## src/rtl/pwm_dec_pkg.sv

```systemverilog
// Shared types and constants for the PWM duty decoder.
package pwm_dec_pkg;

  typedef enum logic [1:0] {
    IDLE,
    ARMED,
    DIV
  } state_t;

  localparam int unsigned DUTY_MAX = 10;
  localparam int unsigned DUTY_W   = 4;

  function automatic logic [DUTY_W-1:0] cap_duty(input logic [DUTY_W-1:0] q);
    return (q > DUTY_W'(DUTY_MAX)) ? DUTY_W'(DUTY_MAX) : q;
  endfunction

endpackage

```

## src/rtl/pwm_dec_div.sv

```systemverilog
// Four-iteration restoring divider: one quotient bit per cycle, MSB first.
// done is asserted during the last iteration, with q already holding all four bits.
module pwm_dec_div #(
  parameter int unsigned CNT_W = 16
) (
  input  logic             clk,
  input  logic             rst_n,
  input  logic             start,
  input  logic [CNT_W+3:0] dividend,
  input  logic [CNT_W-1:0] divisor,
  output logic             busy,
  output logic             done,
  output logic [3:0]       q
);

  logic [CNT_W+3:0] rem;
  logic [CNT_W-1:0] dvs;
  logic [2:0]       q_hi;
  logic [1:0]       step;
  logic [CNT_W+4:0] shifted;
  logic [CNT_W+4:0] trial;
  logic             bit_now;

  always_comb begin
    shifted = {5'b0, dvs} << (2'd3 - step);
    trial   = {1'b0, rem} - shifted;
    bit_now = ~trial[CNT_W+4];
    done    = busy && (step == 2'd3);
    q       = {q_hi, bit_now};
  end

  always_ff @(posedge clk or negedge rst_n) begin
    if (!rst_n) begin
      rem  <= '0;
      dvs  <= '0;
      q_hi <= '0;
      step <= '0;
      busy <= 1'b0;
    end else if (busy) begin
      if (bit_now) rem <= trial[CNT_W+3:0];
      q_hi <= {q_hi[1:0], bit_now};
      step <= step + 2'd1;
      if (step == 2'd3) busy <= 1'b0;
    end else if (start) begin
      rem  <= dividend;
      dvs  <= divisor;
      q_hi <= '0;
      step <= '0;
      busy <= 1'b1;
    end
  end

endmodule

```

## src/rtl/pwm_duty_decoder.sv

```systemverilog
// Measures period/high time of an external PWM line and reports duty in tenths.
// Optional glitch filter on the synchronized line: define PWM_DEC_GLITCH_FILTER_EN.
module pwm_duty_decoder
  import pwm_dec_pkg::*;
#(
  parameter int unsigned CNT_W    = 16,
  parameter int unsigned TIMEOUT  = 1000,
  parameter int unsigned FILT_LEN = 3
) (
  input  logic              clk,
  input  logic              rst_n,
  input  logic              pwm_in,
  input  logic              clr_ovr,
  output logic              meas_valid,
  output logic [CNT_W-1:0]  period_out,
  output logic [CNT_W-1:0]  high_out,
  output logic [DUTY_W-1:0] duty_tenths,
  output logic              stuck,
  output logic              overrun
);

  if (TIMEOUT >= (64'd1 << CNT_W) || FILT_LEN < 1) begin : g_bad_params
    $error("pwm_duty_decoder: TIMEOUT must be < 2**CNT_W and FILT_LEN >= 1");
  end

  localparam logic [CNT_W-1:0] CNT_MAX = '1;
  localparam logic [CNT_W-1:0] TMO     = CNT_W'(TIMEOUT);

  logic s1, s;
  logic lvl, lvl_prev;
  logic rise, fall;

  always_ff @(posedge clk or negedge rst_n) begin
    if (!rst_n) begin
      s1 <= 1'b0;
      s  <= 1'b0;
    end else begin
      s1 <= pwm_in;
      s  <= s1;
    end
  end

`ifdef PWM_DEC_GLITCH_FILTER_EN
  localparam int unsigned FC_W = $clog2(FILT_LEN) + 1;
  logic [FC_W-1:0] fcnt;

  // fcnt counts consecutive samples that disagree with the accepted level
  always_ff @(posedge clk or negedge rst_n) begin
    if (!rst_n) begin
      lvl  <= 1'b0;
      fcnt <= '0;
    end else if (s == lvl) begin
      fcnt <= '0;
    end else if (fcnt == FC_W'(FILT_LEN - 1)) begin
      lvl  <= s;
      fcnt <= '0;
    end else begin
      fcnt <= fcnt + 1'b1;
    end
  end
`else
  always_comb lvl = s;
`endif

  always_ff @(posedge clk or negedge rst_n) begin
    if (!rst_n) lvl_prev <= 1'b0;
    else        lvl_prev <= lvl;
  end

  assign rise = lvl & ~lvl_prev;
  assign fall = ~lvl & lvl_prev;

  state_t           state, state_nxt;
  logic [CNT_W-1:0] per_cnt, hi_cnt;
  logic [CNT_W-1:0] per_lat, hi_lat;
  logic             hi_run;
  logic             timed_out;
  logic             tmo_cond, tmo_hit, div_start, ovr_set;
  logic             div_busy, div_done;
  logic [3:0]       div_q;
  logic [CNT_W+3:0] dividend;

  assign dividend = ({4'b0, hi_cnt} << 3) + ({4'b0, hi_cnt} << 1);
  assign tmo_cond = !timed_out && (per_cnt == TMO);

  always_comb begin
    state_nxt = state;
    div_start = 1'b0;
    ovr_set   = 1'b0;
    tmo_hit   = 1'b0;
    case (state)
      IDLE: begin
        if (rise)          state_nxt = ARMED;
        else if (tmo_cond) tmo_hit   = 1'b1;
      end
      ARMED: begin
        if (rise) begin
          if (div_busy) begin
            ovr_set = 1'b1;
          end else begin
            div_start = 1'b1;
            state_nxt = DIV;
          end
        end else if (tmo_cond) begin
          tmo_hit   = 1'b1;
          state_nxt = IDLE;
        end
      end
      DIV: begin
        if (rise)     ovr_set   = 1'b1;
        if (div_done) state_nxt = ARMED;
      end
      default: state_nxt = IDLE;
    endcase
  end

  always_ff @(posedge clk or negedge rst_n) begin
    if (!rst_n) state <= IDLE;
    else        state <= state_nxt;
  end

  // Counters restart on every rise, including dropped ones, so the next period stays valid
  always_ff @(posedge clk or negedge rst_n) begin
    if (!rst_n) begin
      per_cnt   <= '0;
      hi_cnt    <= '0;
      hi_run    <= 1'b0;
      timed_out <= 1'b0;
    end else begin
      if (rise)                    per_cnt <= CNT_W'(1);
      else if (tmo_hit)            per_cnt <= '0;
      else if (per_cnt != CNT_MAX) per_cnt <= per_cnt + 1'b1;

      if (rise) begin
        hi_cnt <= CNT_W'(1);
        hi_run <= 1'b1;
      end else if (fall) begin
        hi_run <= 1'b0;
      end else if (hi_run && hi_cnt != CNT_MAX) begin
        hi_cnt <= hi_cnt + 1'b1;
      end

      if (rise)         timed_out <= 1'b0;
      else if (tmo_hit) timed_out <= 1'b1;
    end
  end

  always_ff @(posedge clk or negedge rst_n) begin
    if (!rst_n) begin
      per_lat <= '0;
      hi_lat  <= '0;
    end else if (div_start) begin
      per_lat <= per_cnt;
      hi_lat  <= hi_cnt;
    end
  end

  pwm_dec_div #(
    .CNT_W (CNT_W)
  ) u_div (
    .clk      (clk),
    .rst_n    (rst_n),
    .start    (div_start),
    .dividend (dividend),
    .divisor  (per_cnt),
    .busy     (div_busy),
    .done     (div_done),
    .q        (div_q)
  );

  always_ff @(posedge clk or negedge rst_n) begin
    if (!rst_n) begin
      meas_valid  <= 1'b0;
      period_out  <= '0;
      high_out    <= '0;
      duty_tenths <= '0;
      stuck       <= 1'b0;
      overrun     <= 1'b0;
    end else begin
      meas_valid <= 1'b0;
      if (div_done) begin
        meas_valid  <= 1'b1;
        period_out  <= per_lat;
        high_out    <= hi_lat;
        duty_tenths <= cap_duty(div_q);
        stuck       <= 1'b0;
      end else if (tmo_hit) begin
        meas_valid  <= 1'b1;
        period_out  <= '0;
        high_out    <= '0;
        duty_tenths <= lvl ? DUTY_W'(DUTY_MAX) : '0;
        stuck       <= 1'b1;
      end

      if (ovr_set)      overrun <= 1'b1;
      else if (clr_ovr) overrun <= 1'b0;
    end
  end

endmodule

```

## config.mk

```make
export PLATFORM = asap7
export DESIGN_NAME = pwm_duty_decoder
export DESIGN_NICKNAME = d
export VERILOG_FILES = /design/src/rtl/pwm_dec_pkg.sv /design/src/rtl/pwm_dec_div.sv /design/src/rtl/pwm_duty_decoder.sv
export SDC_FILE = /design/constraint.sdc
export NUM_CORES = 1
export LEC_CHECK = 0
export BUFFER_PORTS_ARGS = -buffer_cell BUFx2_ASAP7_75t_R
export CAP_MARGIN = 15
export CORE_MARGIN = 0.75
export CORE_UTILIZATION = 57
export CORNER = TC
export DETAILED_ROUTE_END_ITERATION = 6
export PLACE_DENSITY_LB_ADDON = 0.05
export SYNTH_ARGS = -nofsm -noshare
export SYNTH_HDL_FRONTEND = slang
export SYNTH_HIERARCHICAL = 1
export SYNTH_MINIMUM_KEEP_SIZE = 0
export SYNTH_SLANG_ARGS = --single-unit
```

## constraint.sdc

```tcl
# times in ps, capacitances in fF
create_clock -name clk -period 470 [get_ports clk]
set_clock_uncertainty 5 [all_clocks]
set_input_delay 23.5 -clock clk [delete_from_list [all_inputs] [get_ports clk]]
set_output_delay 23.5 -clock clk [all_outputs]
set_load 2 [all_outputs]
```

==> results of run 1 <==
## worst paths after layout
| path | cells after the start | to | from | slack, ps |
|---|---|---|---|---|
| min in group clk | 6 | s1 | pwm_in | 17 |
| worst max-delay path | 15 | u_div/rem[14] | u_div/step[0] | -33 |
| worst min-delay path | 6 | u_div/rem[10] | rst_n | 7 |
| max in group asynchronous | 8 | u_div/q_hi[0] | rst_n | 280 |
| worst min register to register | 1 | lvl | s1 | 42 |
| worst max register to register | 15 | u_div/rem[14] | u_div/step[0] | -33 |
## cells in the final DEF (no fill, tap or decap), types with 10 or more instances in the layout
master       instances
OR3x1               73
AOI21x1             24
AO32x1              10
OA211x2             38
BUFx10              17
AND4x1              12
OA21x2              65
BUFx2               57
OAI21x1             56
MAJx2               14
DFFASRHQNx1        152
OR4x1               23
AND3x1              46
OR2x2               30
AO21x1              87
XOR2x2              25
TIEHIx1            152
NAND2x1             81
INVx1              121
XNOR2x2             37
AND2x2              51
BUFx3               91
AOI211x1            10
NOR2x1              22
## state kept, by name, indices dropped and copies added, names as in the netlist
register,cells
u_div/rem,20
hi_cnt,16
hi_lat,16
high_out,16
per_cnt,16
per_lat,16
period_out,16
u_div/dvs,16
duty_tenths,4
u_div/q_hi,3
state,2
u_div/step,2
hi_run,1
lvl,1
lvl_prev,1
meas_valid,1
overrun,1
s1,1
stuck,1
timed_out,1
u_div/busy,1
## per-layer routing
| layer | vias up | part of all wire [%] | global-route usage (%) |
|---|---|---|---|
| M1 | 4177 | - | - |
| M2 | 6259 | 37 | 30.3 |
| M3 | 602 | 53 | 26.4 |
| M4 | 48 | 8.5 | 1.64 |
| M5 | 0 | 1.2 | 2.05 |
| M6 | 0 | 0 | 0 |
| M7 | - | 0 | 0 |
## metrics by stage
| step | cell area (sq um) | power (mW) | setup slack [ps] |
|---|---|---|---|
| finish | 175 | 2.61 | -33.1 |
| global route | 175 | 2.70 | -46.6 |
| CTS | 175 | 2.60 | -31.7 |
| detailed placement | 167 | 2.22 | -40.4 |
| global placement | 167 | 2.21 | -30.1 |
| floorplan | 158 | 1.91 | -48.4 |
## worst max-delay path: stages (launching register included)
cell,delay (ps)
DFFASRHQNx1,69
BUFx6f,28
BUFx3,20
OR4x1,47
FAx1,46
OR2x2,34
OA211x2,26
OAI21x1,18
BUFx3,25
NAND2x1,10
AO32x1,28
OA31x2,34
OA21x2,27
OAI21x1,15
OR3x1,31
AO32x1,29
## timing repair
action / in CTS / in global routing
resized for setup: 5 / 1
endpoints found under the setup margin: 22 / 22
pin swaps: 17 / 5
endpoints found under the hold margin: 153 / 0
gates cloned: 2 / 0
hold buffers: 15 / 0
setup buffers: 4 / 1
## where the power goes
| group | switching (mW) | total (mW) | internal [mW] |
|---|---|---|---|
| combinational | 0.774 | 1.63 | 0.854 |
| clock | 0.182 | 0.354 | 0.171 |
| sequential | 0.115 | 0.629 | 0.514 |
| total | 1.07 | 2.61 | 1.54 |
## logic make-up (layout without fill, tap and decap cells)
| logic type | Yosys count | after routing | synth area share [%] |
|---|---|---|---|
| adder cells (fa/ha/maj) | 16 | 16 | 1.49 |
| flip-flops | 152 | 152 | 38.2 |
| other | 3 | 153 | 0.0869 |
| AO/OA/AOI/OAI | 322 | 324 | 24.1 |
| XOR/XNOR | 66 | 66 | 7.05 |
| AND/OR/NAND/NOR | 358 | 358 | 21.7 |
| buffers and inverters | 193 | 310 | 7.36 |
## layout make-up
cell class | instances | area (sq um)
clock buffer | 18 | 3.44
clock inverter | 14 | 2.64
fill | 1451 | 88.2
inverter | 123 | 5.41
multi-input combinational | 764 | 82.3
sequential | 152 | 57.6
tap | 120 | 3.50
tie | 153 | 6.69
timing repair buffer | 155 | 13.5
==> out/summary.txt, run 1 <==
Status -> finished with violations
Violated checks -> setup timing
Grt total ovfl -> 0
Largest net degree at the start of global routing -> 151
Clock root buffer -> BUFx4
Distinct cells, synth -> 48
Routability cong. -> 0.587
Area delta synth->final -> 16.0%
Slew Viols, Final -> 0
# rows -> 60
Routed M2 length -> 1190 um
Final Cycle Share -> 107%
Slew headroom -> 29.8%
Clock sink total -> 152
Drt first pass iters -> 4
Min-Delay Path Class -> primary input to async pin
Count of buffers from port buffering -> 42
DR WL M3 -> 1730 um
Final nets -> 1372
Final setup margin -> -33.1 ps
TritonCTS Buffers -> 17
Yosys warning total -> 33
Crit path kind -> flop to flop
I/O pin cnt -> 43
Mean Syn Cell Area -> 0.136 sq um
#FFs+latches synth -> 152
First-pass GRT wire length -> 5110 um
Hold Fails Final Rpt -> 0
Prevailing post-synth register cell -> DFFASRHQNx1
Worst hold margin -> 7.30 ps
Die area -> 316 sq um
Pwr/cell area -> 14900 nW/um^2
# DRC -> 0
Final Routed Wirelength -> 3240 um
WL/cell -> 2.16 um
Sequential share of the synthesized area -> 38.2%
Share of post-route cells with drive strength above 1 -> 34.2%
Post-synth top area cell -> DFFASRHQNx1
Post-layout util -> 66.5%
Number of diodes -> 0
Worst-Margin Slew -> 225 ps
Worst setup SP type -> flop
DP Wirelength -> 2290 um
Via count -> 11086
CTS H-Tree Depth -> 4
Most frequent cell after synthesis -> DFFASRHQNx1
Synth top area share -> 38.2%
Clock buffer depth -> 2
Crit path DAT -> 574 ps
Fin crit period -> 503 ps
Wire length on M4 -> 275 um
DIE WIDTH -> 17.8 um
Iter 0 DRT Violations -> 381
Setup TNS -> -373 ps
Vias in the first global route -> 9918
RSZ-0062 raised after global routing -> true
Non-filler cells, final -> 1499
Syn Inst Count -> 1110
Area contributors post-synth -> DFFASRHQNx1 (38%), AO21x1 (5.0%), NAND2x1 (4.7%), OA21x2 (4.3%), OAI21x1 (4.3%)
Max IR drop VDD -> 8.76 mV
FMAX -> 1990 MHz
Worst-skew pair later-pin latency -> 90 ps
Max-Cap Viols -> 0
Critical Path RT -> 541 ps
Reg clk slew, reported paths -> 19 ps
Leakage -> 132 nW
Tot GR Track Use -> 12.4%
Synth top cells by count -> DFFASRHQNx1 (152), INVx1 (122), AO21x1 (87), NAND2x1 (81), OR3x1 (73)
Cell Count Post-Placement -> 1444
Routed Antenna Nets -> 0
Final setup violation count -> 22
Async SR Flop Fraction -> 100%
Syn Std Cell Area -> 151 sq um
Starting Density -> 57.3%
Die Y -> 17.8 um
Setup crit end kind -> flop
Vias per inst -> 7.40
CTS tree -> done
Total core area -> 263 sq um
Critical path fanouts, max -> 4
Note: power is estimated with default switching activity, not from simulation.
==> run 2, diff against run 1 <==
--- a/config.mk
+++ b/config.mk
@@ -8,7 +8,7 @@
 export BUFFER_PORTS_ARGS = -buffer_cell BUFx2_ASAP7_75t_R
 export CAP_MARGIN = 15
 export CORE_MARGIN = 0.75
-export CORE_UTILIZATION = 57
+export CORE_UTILIZATION = 30
 export CORNER = TC
 export DETAILED_ROUTE_END_ITERATION = 6
 export PLACE_DENSITY_LB_ADDON = 0.05
==> constraint.sdc (replaced) <==
# times in ps, capacitances in fF
create_clock -name clk -period 650 [get_ports clk]
set_clock_uncertainty 5 [all_clocks]
set_input_delay 32.5 -clock clk [delete_from_list [all_inputs] [get_ports clk]]
set_output_delay 32.5 -clock clk [all_outputs]
set_load 2 [all_outputs]
==> out/summary.txt, run 2 (same netlist as run 1, synthesis figures left out) <==
WL/cell -> 2.57 um
Routability cong. -> 0.560
Switching share of power -> 41.5%
Leakage -> 123 nW
Worst-Margin Slew -> 250 ps
Area delta synth->final -> 12.5%
Number of diodes -> 0
# rows -> 82
Number of flip-flops in the largest register -> 20
FMAX -> 1790 MHz
PostCTS Resize Cnt -> 0
Cell Count Post-Placement -> 1410
Die Y -> 23.9 um
Clock sink total -> 152
Switching power of the nets -> 0.763 mW
CTS H-Tree Depth -> 4
Share of post-route cells with drive strength above 1 -> 29.5%
Max-Cap Viols -> 0
Tot GR Track Use -> 8.15%
Worst setup SP type -> flop
Count of buffers from port buffering -> 42
Die area -> 573 sq um
Max IR drop VDD -> 2.44 mV
Slew headroom -> 21.8%
Final Routed Wirelength -> 3730 um
Int Power -> 1.08 mW
First-pass GRT wire length -> 5640 um
Top reg by flops -> u_div/rem
Via count -> 10651
Total core area -> 496 sq um
Status -> completed
DIE WIDTH -> 23.9 um
DP Wirelength -> 2660 um
Reg-to-reg critical path startpoint -> u_div/step[1]
Final nets -> 1283
Crit path kind -> flop to flop
Critical path fanouts, max -> 22
Starting Density -> 30.4%
Critical Path RT -> 704 ps
Vias per inst -> 7.33
Clock root buffer -> BUFx8
Worst-skew pair later-pin latency -> 83 ps
Clock buffer depth -> 2
Reg clk slew, reported paths -> 14 ps
CTS tree -> done
I/O pin cnt -> 43
Slew Viols, Final -> 0
Combinational share of power -> 56.0%
Post-layout util -> 34.2%
Depth of the most critical reg-to-reg path -> 12
Pwr/cell area -> 10800 nW/um^2
Clock power share -> 18.5%
Vias in the first global route -> 9587
Layout filler cell count -> 2434
Most frequent cells in the layout -> DFFASRHQNx1 (152), TIEHIx1 (152), INVx1 (121)
Worst reg2reg endpoint -> u_div/rem[18]
Grt total ovfl -> 0
Routed Antenna Nets -> 0
Drt first pass iters -> 3
Fin area -> 170 sq um
Non-filler cells, final -> 1453
Fin crit period -> 558 ps
Min-Delay Path Class -> primary input to async pin
Placed inst area -> 161 sq um
Crit path DAT -> 612 ps
Setup crit end kind -> flop
# DRC -> 0
Final setup violation count -> 0
Final Cycle Share -> 85.8%
Iter 0 DRT Violations -> 263
Setup TNS -> 0 ps
Worst hold margin -> 9.24 ps
Sequential Power Share -> 25.5%
TritonCTS Buffers -> 17
Setup slack, reg-to-reg -> 92 ps
Setup Buffers After CTS -> 0
Hold Fails Final Rpt -> 0
Largest net degree at the start of global routing -> 93
RSZ-0062 raised after global routing -> false
==> run 2: area by class of cell <==
type / count / area (sq um) / share of cell area [%]
Multi-Input combinational cell: 762 / 82.1 / 48.3
Sequential cell: 152 / 57.6 / 33.9
Tie cell: 153 / 6.69 / 3.94
Clock buffer: 19 / 5.69 / 3.35
Inverter: 123 / 5.41 / 3.19
Timing Repair Buffer: 68 / 5.37 / 3.16
Tap cell: 164 / 4.78 / 2.82
Clock inverter: 12 / 2.17 / 1.28
==> run 2: timing repair <==
action,in CTS,in global routing
hold buffers,12,0
hold endpoints to repair,62,0
setup endpoints to repair,0,0
==> run 2: per-stage QoR <==
stage | worst slack (ps) | total power, mW
floorplan | 109 | 1.37
global placement | 101 | 1.51
detailed placement | 99.1 | 1.50
CTS | 97.0 | 1.85
global route | 73.4 | 1.92
finish | 92.1 | 1.84
==> run 2: worst max path at each step <==
stage / from / endpoint / slack [ps] / cells after the start
2_1_floorplan: u_div/step[1] / u_div/rem[10] / 109 / 15
3_3_place_gp: u_div/step[1] / u_div/rem[3] / 101 / 11
3_5_place_dp: u_div/step[1] / u_div/rem[3] / 99 / 11
4_1_cts: u_div/step[1] / u_div/rem[18] / 97 / 12
5_1_grt: u_div/step[1] / u_div/rem[18] / 73 / 12
6_report: u_div/step[1] / u_div/rem[18] / 92 / 12
==> run 2: worst max-delay path, stage by stage (launching register included) <==
cell,delay (ps)
DFFASRHQNx1,59
INVx1,49
BUFx3,45
OA211x2,47
OR3x1,42
OA211x2,43
AOI211x1,27
OA21x2,37
OA211x2,38
AO21x2,60
OR4x1,31
AO22x1,23
AND3x1,25
==> run 2: power by group through the flow <==
stage,Sequential [mW],Combinational (mW),Clock (mW)
after CTS,0.470,1.04,0.347
after global routing,0.477,1.08,0.357
after global placement,0.475,1.03,0
final,0.469,1.03,0.340
after floorplan,0.451,0.921,0
after detailed placement,0.474,1.03,0
==> run 2: per-layer routing <==
metal	GRT usage, %	up-vias	wire length, um
M7	0	-	0
M6	0	0	0
M5	2.03	0	62
M4	1.79	54	127
M3	16.7	274	1910
M2	19.1	6331	1630
M1	-	3992	-
==> run 3, diff against run 2 <==
--- a/config.mk
+++ b/config.mk
@@ -5,11 +5,13 @@
 export SDC_FILE = /design/constraint.sdc
 export NUM_CORES = 1
 export LEC_CHECK = 0
+export ABC_AREA = 1
 export BUFFER_PORTS_ARGS = -buffer_cell BUFx2_ASAP7_75t_R
 export CAP_MARGIN = 15
 export CORE_MARGIN = 0.75
 export CORE_UTILIZATION = 30
 export CORNER = TC
+export CTS_BUF_LIST = BUFx4_ASAP7_75t_R BUFx8_ASAP7_75t_R BUFx16f_ASAP7_75t_R
 export DETAILED_ROUTE_END_ITERATION = 6
 export PLACE_DENSITY_LB_ADDON = 0.05
 export SYNTH_ARGS = -nofsm -noshare
==> out/summary.txt, run 3 <==
Status -> completed
First-pass GRT wire length -> 6520 um
Synth top cells by count -> NAND2x1 (200), INVx1 (183), NOR2x1 (183), DFFASRHQNx1 (152), OAI21x1 (144)
Count of buffers from port buffering -> 42
Syn Inst Count -> 1388
CTS H-Tree Depth -> 4
Setup TNS -> 0 ps
Mean Syn Cell Area -> 0.127 sq um
Clock sink total -> 152
Worst hold margin -> 11.9 ps
Fin crit period -> 548 ps
Prevailing post-synth register cell -> DFFASRHQNx1
Setup crit end kind -> flop
Wire length on M4 -> 118 um
Crit path cell chain -> BUFx6f > NAND2x1 > AOI21x1 > NOR2x1 > NAND2x1 > NAND2x1 > INVx1 > NAND2x1 > NOR2x1 > INVx1 > OAI21x1 > AOI21x1 > AOI21x1 > NOR2x2 > OAI21x1
# rows -> 89
Final Cycle Share -> 84.4%
Routed M2 length -> 1860 um
Final Routed Wirelength -> 4290 um
Via count -> 11814
Worst-skew pair later-pin latency -> 86 ps
#FFs+latches synth -> 152
Slew Viols, Final -> 0
WL/cell -> 2.46 um
Pwr/cell area -> 9150 nW/um^2
Min-Delay Path Class -> primary input to flop
Drt first pass iters -> 4
Yosys warning total -> 33
Tot GR Track Use -> 8.03%
DIE WIDTH -> 25.7 um
Clock root buffer -> BUFx8
RSZ-0062 raised after global routing -> false
Final setup violation count -> 0
Final nets -> 1560
Top reg by flops -> u_div/rem
Area contributors post-synth -> DFFASRHQNx1 (33%), NAND2x1 (10%), OAI21x1 (9.6%), NOR2x1 (9.1%), AOI21x1 (6.6%)
Routability cong. -> 0.549
Most frequent cells in the layout -> NAND2x1 (200), NOR2x1 (183), INVx1 (182)
Pre-CTS setup slack -> 115 ps
Max IR drop VDD -> 2.81 mV
Synth top area share -> 32.8%
CTS tree -> done
Commonest non-fill, non-tap cell in the layout -> NAND2x1
# DRC -> 0
Vias per inst -> 6.77
Slowest stage cell on the critical path -> DFFASRHQNx1
Die area -> 660 sq um
Crit-path most repeated cell -> NAND2x1
Async SR Flop Fraction -> 100%
Largest stage delay, worst path -> 82 ps
Grt total ovfl -> 0
Crit path kind -> flop to flop
Reg clk slew, reported paths -> 14 ps
FMAX -> 1820 MHz
PostCTS Resize Cnt -> 0
DP Wirelength -> 3200 um
Delay-heaviest family, CP -> simple AND/OR/NAND/NOR gates
Worst-Margin Slew -> 216 ps
Most frequent cell after synthesis -> NAND2x1
Routed Antenna Nets -> 0
Number of diodes -> 0
Syn Std Cell Area -> 176 sq um
Area delta synth->final -> 9.73%
Final setup margin -> 102 ps
Total core area -> 581 sq um
I/O pin cnt -> 43
DR WL M3 -> 2250 um
Number of flip-flops in the largest register -> 20
Die Y -> 25.7 um
Sequential share of the synthesized area -> 32.8%
Max-Cap Viols -> 0
Worst setup SP type -> flop
Vias in the first global route -> 10966
Distinct cells, synth -> 36
Critical path fanouts, max -> 34
Pwr Total -> 1.76 mW
Slew headroom -> 32.4%
Critical Path RT -> 700 ps
Crit path DAT -> 599 ps
Post-synth top area cell -> DFFASRHQNx1
TritonCTS Buffers -> 17
Clock buffer depth -> 2
Iter 0 DRT Violations -> 178
Hold Fails Final Rpt -> 0
Starting Density -> 30.2%
Largest net degree at the start of global routing -> 79
Worst path bufs/invs -> 3
Share of post-route cells with drive strength above 1 -> 15.2%
Leakage -> 137 nW
## run 3: cell types whose count changed after synthesis, sizes merged, moves of 28 or more
cell and delta:
AOI21 +76, INV +73, NAND2 +126, NAND3 +39, NOR2 +169, OA21 -41, OA211 -38, OAI21 +88
OR3 -63, XNOR2 -28
## run 3: worst paths after layout
check	cells after the start	to	start	slack, ps
min	5	s1	pwm_in	12
max in group asynchronous	5	hi_cnt[3]	rst_n	480
min reg2reg	1	lvl	s1	42
min in group asynchronous	4	per_lat[4]	rst_n	16
max	15	u_div/rem[3]	u_div/step[0]	102
max reg2reg	15	u_div/rem[3]	u_div/step[0]	102
## run 3: tightest hold or removal path: stages
cell and delay (ps):
BUFx2 15, BUFx2 17, BUFx2 17, BUFx2 17, BUFx2 17
## run 3: cells by family after synthesis
| group | share of synthesized area [%] |
|---|---|
| other | 0.0747 |
| adders and majority gates | 0.382 |
| AOI/OAI and AO/OA | 24.1 |
| and+or+nand+nor | 28.9 |
| DFF | 32.8 |
| xor gates and xnor gates | 4.75 |
| buffers and inverters | 9.05 |
## run 3: timing repair
| item | 4_1_cts | 5_1_grt |
|---|---|---|
| hold endpoints to repair | 70 | 0 |
| endpoints found under the setup margin | 0 | 0 |
| hold buffers | 10 | 0 |
| setup buffers | 0 | 0 |
## run 3: through the flow
step                      instances  utilization, %  cell area [sq um]
after floorplan                1538               -                182
after global placement         1703            31.8                185
after detailed placement       1703            31.8                185
after CTS                      1745            33.2                193
after global routing           1745            33.2                193
final                          1745            33.2                193
## run 3: power breakdown
group          leakage [nW]  internal (mW)  switching (mW)  total, mW
registers              23.0          0.272          0.0540      0.326
clock network          10.2          0.194           0.139      0.333
logic                   104          0.375           0.731       1.11
## run 3: layout make-up
type	instances	area (sq um)
fill	2942	389
multi-input combinational	972	102
sequential	152	57.6
inverter	196	8.92
tie	153	6.69
clock buffer	20	5.69
tap	178	5.19
timing repair buffer	62	4.87
clock inverter	12	1.75
## run 3: per-layer routing
metal,part of all wire (%),up-vias,global-route usage [%]
M2,43,6955,18.4
M6,0.047,0,0
M3,52,230,17.3
M7,0,-,0
M5,1.4,2,1.84
M4,2.7,43,1.17
M1,-,4584,-
